### src/rtl/bcdu_instr_scheduler.sv
// Queues 16-bit BCDU instructions and issues one at a time, waiting for done (push->valid: 2 cycles).
// Back-pressure via o_ready when full or in error; a BCDU error or watchdog timeout flushes the queue until cleared.
module bcdu_instr_scheduler #(
   parameter int FIFO_DEPTH     = 4,
   parameter int TIMEOUT_CYCLES = 1024
) (
   input  logic                          i_clk,
   input  logic                          i_rst_n,
   input  logic                          i_valid,
   input  logic [15:0]                   i_instr,
   output logic                          o_ready,
   output logic [15:0]                   o_bcdu_instr,
   output logic                          o_bcdu_valid,
   input  logic                          i_bcdu_ready,
   input  logic                          i_bcdu_done,
   input  logic                          i_bcdu_err,
   input  logic                          i_err_clr,
   output logic                          o_busy,
   output logic                          o_err,
   output logic [$clog2(FIFO_DEPTH):0]   o_level
);
   localparam int AW = $clog2(FIFO_DEPTH);
   localparam int WW = $clog2(TIMEOUT_CYCLES);
   localparam logic [AW:0]   LVL_FULL = (AW+1)'(FIFO_DEPTH);
   localparam logic [WW-1:0] WD_LAST  = WW'(TIMEOUT_CYCLES - 1);
   localparam logic [WW-1:0] WD_TRIP  = WW'(TIMEOUT_CYCLES - 2);

   typedef enum logic [1:0] {IDLE, ISSUE, WAIT, ERR} state_t;

   state_t        state_q, state_d;
   logic [15:0]   mem_q [FIFO_DEPTH];
   logic [AW-1:0] wr_ptr_q, wr_ptr_d, rd_ptr_q, rd_ptr_d;
   logic [AW:0]   level_q, level_d;
   logic [15:0]   instr_q, instr_d;
   logic          valid_q, valid_d, err_q, err_d;
   logic [WW-1:0] wd_q, wd_d;
   logic          push, pop, flush, full;

   assign full    = (level_q == LVL_FULL);
   assign o_ready = !full && (state_q != ERR) && i_rst_n;
   assign push    = i_valid && o_ready;

   always_comb begin
      state_d = state_q;
      instr_d = instr_q;
      valid_d = valid_q;
      err_d   = err_q;
      wd_d    = wd_q;
      pop     = 1'b0;
      flush   = 1'b0;
      case (state_q)
         IDLE: begin
            valid_d = 1'b0;
            if (level_q != '0) begin
               instr_d = mem_q[rd_ptr_q];
               valid_d = 1'b1;
               state_d = ISSUE;
            end
         end
         ISSUE: begin
            if (i_bcdu_ready) begin
               pop     = 1'b1;
               wd_d    = '0;
               valid_d = 1'b0;
               state_d = WAIT;
            end
         end
         WAIT: begin
            if (wd_q != WD_LAST) wd_d = wd_q + WW'(1);
            if (i_bcdu_done) begin
               if (i_bcdu_err) begin
                  flush   = 1'b1;
                  err_d   = 1'b1;
                  state_d = ERR;
               end else if (level_q != '0) begin
                  instr_d = mem_q[rd_ptr_q];
                  valid_d = 1'b1;
                  state_d = ISSUE;
               end else if (push) begin
                  // Head is the word being written this cycle.
                  instr_d = i_instr;
                  valid_d = 1'b1;
                  state_d = ISSUE;
               end else begin
                  state_d = IDLE;
               end
            end else if (wd_q == WD_TRIP) begin
               flush   = 1'b1;
               err_d   = 1'b1;
               state_d = ERR;
            end
         end
         ERR: begin
            if (i_err_clr) begin
               err_d   = 1'b0;
               state_d = IDLE;
            end
         end
         default: state_d = IDLE;
      endcase
   end

   always_comb begin
      wr_ptr_d = wr_ptr_q;
      rd_ptr_d = rd_ptr_q;
      level_d  = level_q;
      if (flush) begin
         wr_ptr_d = '0;
         rd_ptr_d = '0;
         level_d  = '0;
      end else begin
         if (push) wr_ptr_d = wr_ptr_q + AW'(1);
         if (pop)  rd_ptr_d = rd_ptr_q + AW'(1);
         level_d = level_q + (AW+1)'(push) - (AW+1)'(pop);
      end
   end

   always_ff @(posedge i_clk) begin
      if (push && !flush) mem_q[wr_ptr_q] <= i_instr;
   end

   always_ff @(posedge i_clk) begin
      if (!i_rst_n) begin
         state_q  <= IDLE;
         wr_ptr_q <= '0;
         rd_ptr_q <= '0;
         level_q  <= '0;
         instr_q  <= 16'h0000;
         valid_q  <= 1'b0;
         err_q    <= 1'b0;
         wd_q     <= '0;
      end else begin
         state_q  <= state_d;
         wr_ptr_q <= wr_ptr_d;
         rd_ptr_q <= rd_ptr_d;
         level_q  <= level_d;
         instr_q  <= instr_d;
         valid_q  <= valid_d;
         err_q    <= err_d;
         wd_q     <= wd_d;
      end
   end

   assign o_bcdu_instr = instr_q;
   assign o_bcdu_valid = valid_q;
   assign o_err        = err_q;
   assign o_level      = level_q;
   assign o_busy       = (state_q != IDLE) || (level_q != '0);
endmodule

### config.mk
export PLATFORM = asap7
export DESIGN_NAME = bcdu_instr_scheduler
export DESIGN_NICKNAME = d
export VERILOG_FILES = /design/src/rtl/bcdu_instr_scheduler.sv
export SDC_FILE = /design/constraint.sdc
export NUM_CORES = 1
export LEC_CHECK = 0
export BUFFER_PORTS_ARGS = -buffer_cell BUFx4_ASAP7_75t_R
export CORE_MARGIN = 1.2
export CORE_UTILIZATION = 60
export CORNER = BC
export DETAILED_ROUTE_END_ITERATION = 10
export GPL_TIMING_DRIVEN = 0
export HOLD_SLACK_MARGIN = 2.0
export PLACE_DENSITY = 0.82
export REMOVE_ABC_BUFFERS = 1
export SYNTH_ARGS = -nofsm -noshare
export SYNTH_HDL_FRONTEND = slang
export SYNTH_SLANG_ARGS = --single-unit
### constraint.sdc
# times in ps, capacitances in fF
create_clock -name i_clk -period 250 [get_ports i_clk]
set_input_delay 25 -clock i_clk [delete_from_list [all_inputs] [get_ports i_clk]]
set_output_delay 25 -clock i_clk [all_outputs]
set_load 0.5 [all_outputs]
==> metrics.cfg, run 1 <==
[clocking]
tritoncts = built
h-tree-depth = 3
clock_latency_ps = 49
clk_pin_slew_ps = 21
cts-buffers-inserted = 9
cts.root.buffer_cell = BUFx4
cts_num_sinks = 103
cts_buffer_depth = 2

[final_layout]
mostFrequentLayoutCell = DFFHQNx1
nets = 655
synthToLayoutAreaGrowth_pct = 9.89
fin_cells = 715
num_antenna_cells = 0
layout-drive-gt1-share_pct = 27.2
layout_common_cells = 99 x DFFHQNx1, 98 x INVx1, 75 x AND3x1, 72 x AO21x1, 54 x BUFx4
final_util_pct = 67.6

[critical_path]
start_kind = register
end_kind = register
required_ps = 291
crit_arrival_ps = 282
worstSetupPathType = reg2reg
path_max_fanout = 6

[timing]
worstMarginPinSlew_ps = 111
period_share_pct = 96.7
skew_ps = 3.06
slew_headroom_pct = 65.4
rsz0062_at_grt = false
final.min_clock_period_ps = 242
hold_ws_ps = 3.88
setup_viol = 0
maxSlewViolCount = 0
hold_viol = 0
max_freq_ghz = 4.14
setup_tns_ps = 0

[floorplanning]
core.rowCount = 40
dieWidth_um = 13.4
core-area_um2 = 118
start_util_pct = 61.5
die_y_um = 13.4
ios = 46
die-area_um2 = 180

[power_and_ir_drop]
switching_share_pct = 30.8
pwr-share-comb_pct = 40.9
clockPowerShare_pct = 13.2
ir_drop_mv = 13.8
switching_power_uw = 772
total_power_uw = 2510
power.density_nw_per_um2 = 31300
power_frac_seq_pct = 45.9
p_leak_uw = 0.0536
internal_power_uw = 1730

[drt]
firstDrtPassIters = 4
vias = 5269
ant_nets = 0
wl_m2_um = 536
drtIter0Drc = 91
wl_m3_um = 702
viasPerCell = 7.37
wl_m4_um = 127
wire_per_inst_um = 1.97
routed_wl_um = 1410
route.detailed.drc = 0

[logic_synthesis]
synth_area_um2 = 72.9
yosys_warnings = 1
syn_inst = 596
synth.distinct_cells = 31
ys_ff_latch = 103
syn_avg_cell_area_um2 = 0.122
synth-seq-area-share_pct = 41.2

[place]
gp_congestion = 0.526
io_buffers = 45
dp_hpwl_um = 885
dp_cells = 683

[global_route]
grt_pass1_vias = 4916
overflow = 0
grt.total_usage_pct = 9.60
grt_max_degree = 35
grt_pass1_wl_um = 2280

[status]
status = complete, no violations

[run]
maxCapViolCount = 0

[worst_hold_path]
min_path_type = in2reg

==> power by group through the flow <==
stage	clock network (µW)	registers, µW	logic (µW)
finish	330	1150	1020
global route	347	1160	1070
CTS	332	1150	1020
detailed placement	0	1190	987
global placement	0	1190	963
floorplan	0	1180	766
==> area by class of cell <==
type | count | area, µm²
clock inverter | 3 | 0.219
sequential | 103 | 30.1
inverter | 99 | 4.34
fill | 607 | 38.3
tap | 80 | 2.33
timing repair buffer | 66 | 6.97
clock buffer | 12 | 1.30
multi-input combinational | 352 | 34.8
==> worst max-delay path, cell delays in order, from the launching register on <==
cell and delay [ps]:
DFFHQNx2 53, INVx2 18, AND3x1 36, XNOR2x2 28, NOR2x1 10, FAx1 20
XNOR2x2 28, XNOR2x2 20, AND3x1 17
==> synthesized netlist by cell type (all sizes together) <==
cell type  instances  area [µm²]
INV               99        4.33
NAND2             41        3.76
DFFHQN           103        30.0
NOR2              12        1.11
OR3               24        2.10
OAI21              5       0.583
AO21              72        6.30
AO32              17        1.98
AND3              79        6.91
XNOR2              6       0.962
AND2               4       0.408
FA                 1       0.204
AND5               3       0.350
AOI211             2       0.350
AOI221             1       0.204
NOR3               3       0.481
OR5                3       0.350
OA21              10        1.02
OR2               18        1.57
AO211              1       0.233
NAND3              1       0.160
AOI21              5       0.583
OA211             38        4.43
BUF               42        3.82
AND4               4       0.408
OR4                2       0.204
==> sequential cells by signal, summed over array words and instances, names as in the netlist, named ones only <==
signal	cells
wr_ptr_q	2
mem_q	64
o_bcdu_valid	1
o_bcdu_instr	16
rd_ptr_q	2
state_q	2
o_level	3
o_err	1
wd_q	10
==> stage by stage <==
stage | area, µm² | setup WS, ps
6_report | 80.1 | 8.33
5_1_grt | 80.1 | 2.76
4_1_cts | 79.5 | 0.626
3_5_place_dp | 77.0 | -53.6
3_3_place_gp | 76.0 | -178
2_1_floorplan | 69.0 | -107
==> logic make-up after synthesis <==
logic type | after synthesis | share of synthesized area (%)
compound gates | 151 | 21.5
buf+inv | 141 | 11.2
simple gates | 194 | 24.5
flops | 103 | 41.2
xor+xnor | 6 | 1.32
fa+ha+maj | 1 | 0.280
==> timing repair <==
action,4_1_cts,5_1_grt
pin swaps,0,1
gates resized for setup,9,1
hold endpoints to repair,8,6
setup buffers,7,3
hold buffers,3,4
setup endpoints to repair,82,1
==> layer usage <==
layer	track usage (%)	vias up	share of wire, %
M6	0	0	0
M2	21.7	2842	38
M4	2.22	43	9.0
M1	-	2082	-
M3	19.9	302	50
M7	0	-	0
M5	2.78	0	2.8
==> path summary, 6_finish.rpt <==
path | from | endpoint | slack, ps | cells past startpoint
setup / recovery | state_q[0]$_SDFFE_PN0P_ | o_level[2]$_SDFF_PP0_ | 8 | 8
hold / removal | i_instr[13] | mem_q[2][13]$_DFFE_PP_ | 4 | 3
setup reg to reg | state_q[0]$_SDFFE_PN0P_ | o_level[2]$_SDFF_PP0_ | 8 | 8
hold reg to reg | o_bcdu_instr[11]$_SDFFE_PN0P_ | o_bcdu_instr[11]$_SDFFE_PN0P_ | 43 | 2
Power figures use the tool's default switching activity.
==> inputs of run 2 (changes only) <==
--- a/config.mk
+++ b/config.mk
@@ -8,10 +8,9 @@
 export BUFFER_PORTS_ARGS = -buffer_cell BUFx4_ASAP7_75t_R
 export CORE_MARGIN = 1.2
-export CORE_UTILIZATION = 60
+export CORE_UTILIZATION = 35
 export CORNER = BC
 export DETAILED_ROUTE_END_ITERATION = 10
 export GPL_TIMING_DRIVEN = 0
 export HOLD_SLACK_MARGIN = 2.0
-export PLACE_DENSITY = 0.82
 export REMOVE_ABC_BUFFERS = 1
 export SYNTH_ARGS = -nofsm -noshare
==> constraint.sdc (replaced) <==
# times in ps, capacitances in fF
create_clock -name i_clk -period 250 [get_ports i_clk]
set_input_delay 37.5 -clock i_clk [delete_from_list [all_inputs] [get_ports i_clk]]
set_output_delay 37.5 -clock i_clk [all_outputs]
set_load 0.5 [all_outputs]
==> run 2 against run 1 <==
  * First-iteration DRC count grew 7.7%
  * Clock-buffer cell count unchanged
  * Non-clock buffer count shrank 7
  * Flip-flop and latch count did not move
  * Via count decreased by 0.23%
  * Global-route usage is 2.9 points lower
  * Cell area grew 1.8%
  * Total power increased by 4.8%
  * Sequential share of layout area shrank 0.65 points
  * Clock power is 35% higher
  * Cell count increased by 2.5%
  * Largest power group unchanged
==> metrics.cfg, run 2 (synthesis gave the netlist of run 1 again) <==
[status]
status = complete, no violations

[global_route]
overflow = 0  ; unchanged
grt_pass1_wl_um = 2430  ; +6.6%
grt_pass1_vias = 4801  ; -2.3%
grt_max_degree = 34  ; -2.9%
grt.total_usage_pct = 6.71  ; -2.9 points

[final_layout]
largest_register = mem_q
fin_cells = 733  ; +2.5%
multiInputGateArea_um2 = 34.8  ; about the same
layout-drive-gt1-share_pct = 26.7  ; -0.54 points
largest_reg_flops = 64  ; unchanged
num_antenna_cells = 0  ; unchanged
nets = 648  ; -1.1%
mostFrequentLayoutCell = INVx1
layout_common_cells = 99 x INVx1, 98 x DFFHQNx1, 74 x AND3x1, 72 x AO21x1, 54 x BUFx4
synthToLayoutAreaGrowth_pct = 11.9
fillers = 969  ; +60%
seqCellArea_um2 = 30.1  ; about the same

[drt]
wl_m2_um = 635  ; +18%
viasPerCell = 7.17  ; -2.7%
wl_m3_um = 784  ; +12%
routed_wl_um = 1560  ; +11%
ant_nets = 0  ; unchanged
firstDrtPassIters = 4  ; unchanged
wire_per_inst_um = 2.13  ; +8.2%
route.detailed.drc = 0  ; unchanged
drtIter0Drc = 98  ; +7.7%
vias = 5257  ; -0.23%
wl_m4_um = 106  ; -17%

[critical_path]
path_max_fanout = 11  ; +5
end_kind = register
crit_arrival_ps = 286  ; +3 ps
start_kind = register
required_ps = 296  ; +5 ps
worstSetupPathType = reg2reg

[timing]
max_freq_ghz = 4.17  ; +0.76%
final.min_clock_period_ps = 240  ; -1.81 ps
period_share_pct = 95.9  ; -0.73 points
worstMarginPinSlew_ps = 121  ; +10.6 ps
maxSlewViolCount = 0  ; unchanged
slew_headroom_pct = 62.1  ; -3.3 points
setup_viol = 0  ; unchanged
rsz0062_at_grt = false
hold_viol = 0  ; unchanged
skew_ps = 5.65  ; +2.59 ps

[clocking]
cts.root.buffer_cell = BUFx4
tritoncts = built
cts_buffer_depth = 2  ; unchanged
h-tree-depth = 3  ; unchanged
cts-buffers-inserted = 9  ; unchanged
clock_latency_ps = 52  ; +4 ps
clk_pin_slew_ps = 25  ; +4 ps
cts_num_sinks = 103  ; unchanged

[power_and_ir_drop]
ir_drop_mv = 7.56  ; -45%
power.density_nw_per_um2 = 32200  ; +2.9%
p_leak_uw = 0.0545  ; +1.7%
total_power_uw = 2630  ; +4.8%

[floorplanning]
core-area_um2 = 202  ; +70%
start_util_pct = 36.1  ; -25 points
die_y_um = 16.8  ; +25%
dieWidth_um = 16.8  ; +25%
ios = 46  ; unchanged
core.rowCount = 52  ; +30%
die-area_um2 = 283  ; +57%

[place]
gp_congestion = 0.528  ; +0.36%
dp_cells = 707  ; +3.5%
dp_hpwl_um = 976  ; +10%
io_buffers = 45  ; unchanged

[run]
maxCapViolCount = 0  ; unchanged

[worst_hold_path]
min_path_type = in2reg

## run 2: area by class of cell
| type | count | share of cell area (%) |
|---|---|---|
| clock buffers | 12 | 2.24 |
| clock inverters | 4 | 1.02 |
| inverters | 99 | 5.31 |
| multi-input cells | 352 | 42.7 |
| flip-flops and latches | 103 | 36.9 |
| well taps | 104 | 3.72 |
| repair buffers | 59 | 8.05 |
## run 2: final timing paths
path | end | from | slack (ps) | cells after the start
setup / recovery | o_level[2]$_SDFF_PP0_ | state_q[0]$_SDFFE_PN0P_ | 10 | 8
hold / removal | o_err$_SDFFE_PN0P_ | i_err_clr | 9 | 3
setup reg to reg | o_level[2]$_SDFF_PP0_ | state_q[0]$_SDFFE_PN0P_ | 10 | 8
hold reg to reg | o_bcdu_instr[8]$_SDFFE_PN0P_ | o_bcdu_instr[8]$_SDFFE_PN0P_ | 44 | 2
## run 2: stage by stage
step           TNS (ps)  worst slack (ps)  hold slack (ps)  util [%]  cell area, µm²
2_1_floorplan     -6337              -107             37.0         -            69.0
3_3_place_gp     -11884              -188             43.1      38.0            76.7
3_5_place_dp      -3022             -55.7             43.5      38.6            77.8
4_1_cts               0              2.89             4.50      40.3            81.3
5_1_grt               0              1.08             7.35      40.4            81.5
6_report              0              10.1             8.57      40.4            81.5
## run 2: critical path, stage by stage (launching register included)
cell      delay (ps)
DFFHQNx2          50
OA21x2            21
OA211x2           38
XNOR2x2           28
NOR2x1            10
FAx1              19
XNOR2x2           28
XNOR2x2           20
AND3x1            18
## run 2: layer usage
metal	up-vias	global-route usage [%]	share of wire, %
M1	2069	-	-
M2	2895	15.2	41
M3	255	13.9	50
M4	38	1.82	6.8
M5	0	1.65	2.2
M6	0	0	0
M7	-	0	0
## run 2: report_power, final
part           internal, µW  leakage, µW  switching (µW)
registers              1020       0.0169             129
logic                   586       0.0357             448
clock network           209      0.00198             235
## run 2: repair_timing
| action | 4_1_cts | 5_1_grt |
|---|---|---|
| hold buffers | 0 | 1 |
| endpoints found under the setup margin | 82 | 1 |
| endpoints found under the hold margin | 0 | 1 |
| pin swaps | 1 | 0 |
| setup buffers | 8 | 1 |
| gates resized for setup | 8 | 3 |
==> inputs of run 3 (changes only) <==
- ABC_AREA: default -> 1
- MAX_ROUTING_LAYER: default -> M5
==> run 3 against run 2 <==
  * Non-clock buffer count is 6 higher
  * Clock-buffer cell count is 2 lower
  * Wire length is 19% higher
  * Largest power group is now combinational cells
==> metrics.cfg, run 3 <==
[status]
status = complete, no violations

[logic_synthesis]
synth-simple-area-share_pct = 36.7  ; +12 points
synth_most_common_cell = NAND2x1
synth_comb_area_leader = simple AND/OR/NAND/NOR gates
ys_ff_latch = 103  ; unchanged
synth-seq-area-share_pct = 31.8  ; -9.4 points
synth-xor-area-share_pct = 0.849  ; -0.47 points
synthAdderAreaFrac_pct = 0.216  ; -0.064 points
synth-compound-area-share_pct = 19.9  ; -1.6 points
synth.distinct_cells = 29  ; -6.5%
yosysTopAreaCellShare_pct = 31.8  ; -9.4 points
syn_inst = 783  ; +31%
synthTopCellsByCount = 119 x NAND2x1, 111 x INVx1, 105 x OAI21x1, 103 x DFFHQNx1, 91 x NOR2x1
async_reset_ff_share_pct = 0  ; unchanged
synthFlopType = DFFHQNx1
yosys_warnings = 1  ; unchanged
syn_avg_cell_area_um2 = 0.121  ; -1.4%
yosys.area.top_type = DFFHQNx1
synth_area_um2 = 94.4  ; +30%
yosys-top-cells-area = DFFHQNx1 32%, OAI21x1 13%, NAND3x1 11%

[floorplanning]
die-area_um2 = 354  ; +25%
dieWidth_um = 18.8  ; +12%
ios = 46  ; unchanged
core.rowCount = 60  ; +15%
die_y_um = 18.8  ; +12%
start_util_pct = 35.6  ; -0.50 points
core-area_um2 = 265  ; +31%

[clocking]
tritoncts = built
clk_pin_slew_ps = 27  ; about the same
cts_buffer_depth = 2  ; unchanged
hold_buffers = 0  ; unchanged
cts-buffers-inserted = 9  ; unchanged
cts.root.buffer_cell = BUFx4
h-tree-depth = 3  ; unchanged
clock_latency_ps = 53  ; about the same
cts_num_sinks = 103  ; unchanged

[critical_path]
required_ps = 292  ; -4 ps
slowest_delay_ps = 59  ; +9 ps
crit_family = buffers and inverters
cpMaxStageDelayCell = INVx2
reg2reg_from = wr_ptr_q[0]$_SDFFE_PP0P_
crit_arrival_ps = 286  ; about the same
start_kind = register
worst-path-buf-inv = 2  ; +2
path_cells = INVx1, NOR2x2, INVx2, AO21x1, AOI21x1
end_kind = register
path_max_fanout = 17  ; +6
worstSetupPathType = reg2reg
crit_start = wr_ptr_q[0]$_SDFFE_PP0P_

[power_and_ir_drop]
clockPowerShare_pct = 13.9  ; -3.0 points
internal_power_uw = 1790  ; -1.2%
power.density_nw_per_um2 = 29200  ; -9.5%
p_leak_uw = 0.0648  ; +19%
total_power_uw = 3040  ; +16%
switching_power_uw = 1250  ; +53%
switching_share_pct = 41.0  ; +10 points
power_frac_seq_pct = 35.8  ; -7.9 points
pwr-share-comb_pct = 50.3  ; +11 points
ir_drop_mv = 8.97  ; +19%

[timing]
skew_ps = 5.33  ; -0.316 ps
max_freq_ghz = 4.11  ; -1.5%
final.min_clock_period_ps = 243  ; +3.58 ps
worstMarginPinSlew_ps = 182  ; +61.2 ps
period_share_pct = 97.4  ; +1.4 points
hold_viol = 0  ; unchanged
maxSlewViolCount = 0  ; unchanged
rsz0062_at_grt = false
slew_headroom_pct = 43.0  ; -19 points
setup_viol = 0  ; unchanged

[global_route]
grt.total_usage_pct = 8.35  ; +1.6 points
grt_max_degree = 25  ; -26%
grt_pass1_wl_um = 2910  ; +20%
overflow = 0  ; unchanged
grt_pass1_vias = 5661  ; +18%

[final_layout]
layout_common_cells = 118 x NAND2x1, 107 x INVx1, 105 x OAI21x1, 100 x DFFHQNx1, 90 x NOR2x1
layout-drive-gt1-share_pct = 18.8  ; -7.9 points
finish.instance_area_um2 = 104  ; +28%
mostFrequentLayoutCell = NAND2x1
synthToLayoutAreaGrowth_pct = 10.3
nets = 831  ; +28%
fin_cells = 932  ; +27%
fillers = 1312  ; +35%
largest_reg_flops = 64  ; unchanged
largest_register = mem_q
num_antenna_cells = 0  ; unchanged

[place]
placedInstanceArea_um2 = 100  ; +29%
io_buffers = 45  ; unchanged
gp_congestion = 0.540  ; +2.3%
dp_hpwl_um = 1160  ; +19%
dp_cells = 904  ; +28%

[drt]
drtIter0Drc = 71  ; -28%
wire_per_inst_um = 1.99  ; -6.4%
route.detailed.drc = 0  ; unchanged
viasPerCell = 6.37  ; -11%
routed_wl_um = 1860  ; +19%
firstDrtPassIters = 4  ; unchanged
ant_nets = 0  ; unchanged
vias = 5939  ; +13%

[run]
maxCapViolCount = 0  ; unchanged

[worst_hold_path]
hold_start = i_err_clr
min_path_type = in2reg

run 3: cell types whose count changed in the layout (fill, tap and decap cells not counted), sizes merged, moves of 17 or more:
cell and delta:
AO21 -25, OR3 -24, OR2 -18, NAND2 +85
AND3 -74, NOR2 +80, INV +22, OA211 -38
AO32 -17, AND2 +32, NAND3 +67, OAI21 +100
run 3: cell type report:
cell class                 instances  area (µm²)  area share, %
timing repair buffer              65        7.92           7.60
clock buffer                      10        1.36           1.30
multi-input combinational        509        54.7           52.5
tap                              120        3.50           3.36
sequential                       103        30.1           28.9
clock inverter                     6        1.09           1.05
inverter                         119        5.53           5.30
run 3: power by group through the flow:
stage	registers, µW	clock network [µW]	logic, µW
6_report	1090	423	1530
5_1_grt	1100	445	1610
4_1_cts	1090	429	1540
3_5_place_dp	1110	0	1500
3_3_place_gp	1130	0	1450
2_1_floorplan	1110	0	1230
run 3: worst register-to-register path, stage by stage, from the launching register on:
cell and delay [ps]:
DFFHQNx1 51, INVx1 26, NOR2x2 50, INVx2 63, AO21x1 35, AOI21x1 8
run 3: per-stage QoR:
stage          setup TNS [ps]  hold WS, ps  setup WS, ps  util, %
6_report                    0         8.56          6.56     39.3
5_1_grt                     0         6.65         0.492     39.3
4_1_cts                     0         7.06         0.618     39.2
3_5_place_dp            -3357         36.7         -64.6     37.8
3_3_place_gp           -10018         36.2          -159     37.0
2_1_floorplan           -4625         35.5         -81.7        -
run 3: routing by layer:
metal  wire (µm)  track usage, %
M2           864            15.8
M7             0               -
M4            73            1.13
M5            51            1.73
M6             0               -
M3           869            12.5
run 3: worst paths after layout:
check                                   to  slack, ps  depth (start not counted)
setup / recovery  wr_ptr_q[1]$_SDFFE_PP0P_          7                          5
hold / removal          o_err$_SDFFE_PN0P_          9                          3
setup reg to reg  wr_ptr_q[1]$_SDFFE_PP0P_          7                          5
hold reg to reg       wd_q[7]$_SDFFE_PN0P_         37                          1
run 3: kinds of logic after synthesis:
| kind of cell | after synthesis |
|---|---|
| buffers and inverters | 172 |
| XOR/XNOR | 5 |
| AO/OA/AOI/OAI | 173 |
| flip-flops | 103 |
| AND/OR/NAND/NOR | 329 |
| adder cells (fa/ha/maj) | 1 |
run 3: timing repair:
item | CTS | global route
setup endpoints to repair | 77 | 32
pin swaps | 5 | 0
gates resized for setup | 6 | 6
setup buffers | 9 | 2
cloned | 1 | 0
hold endpoints to repair | 0 | 0
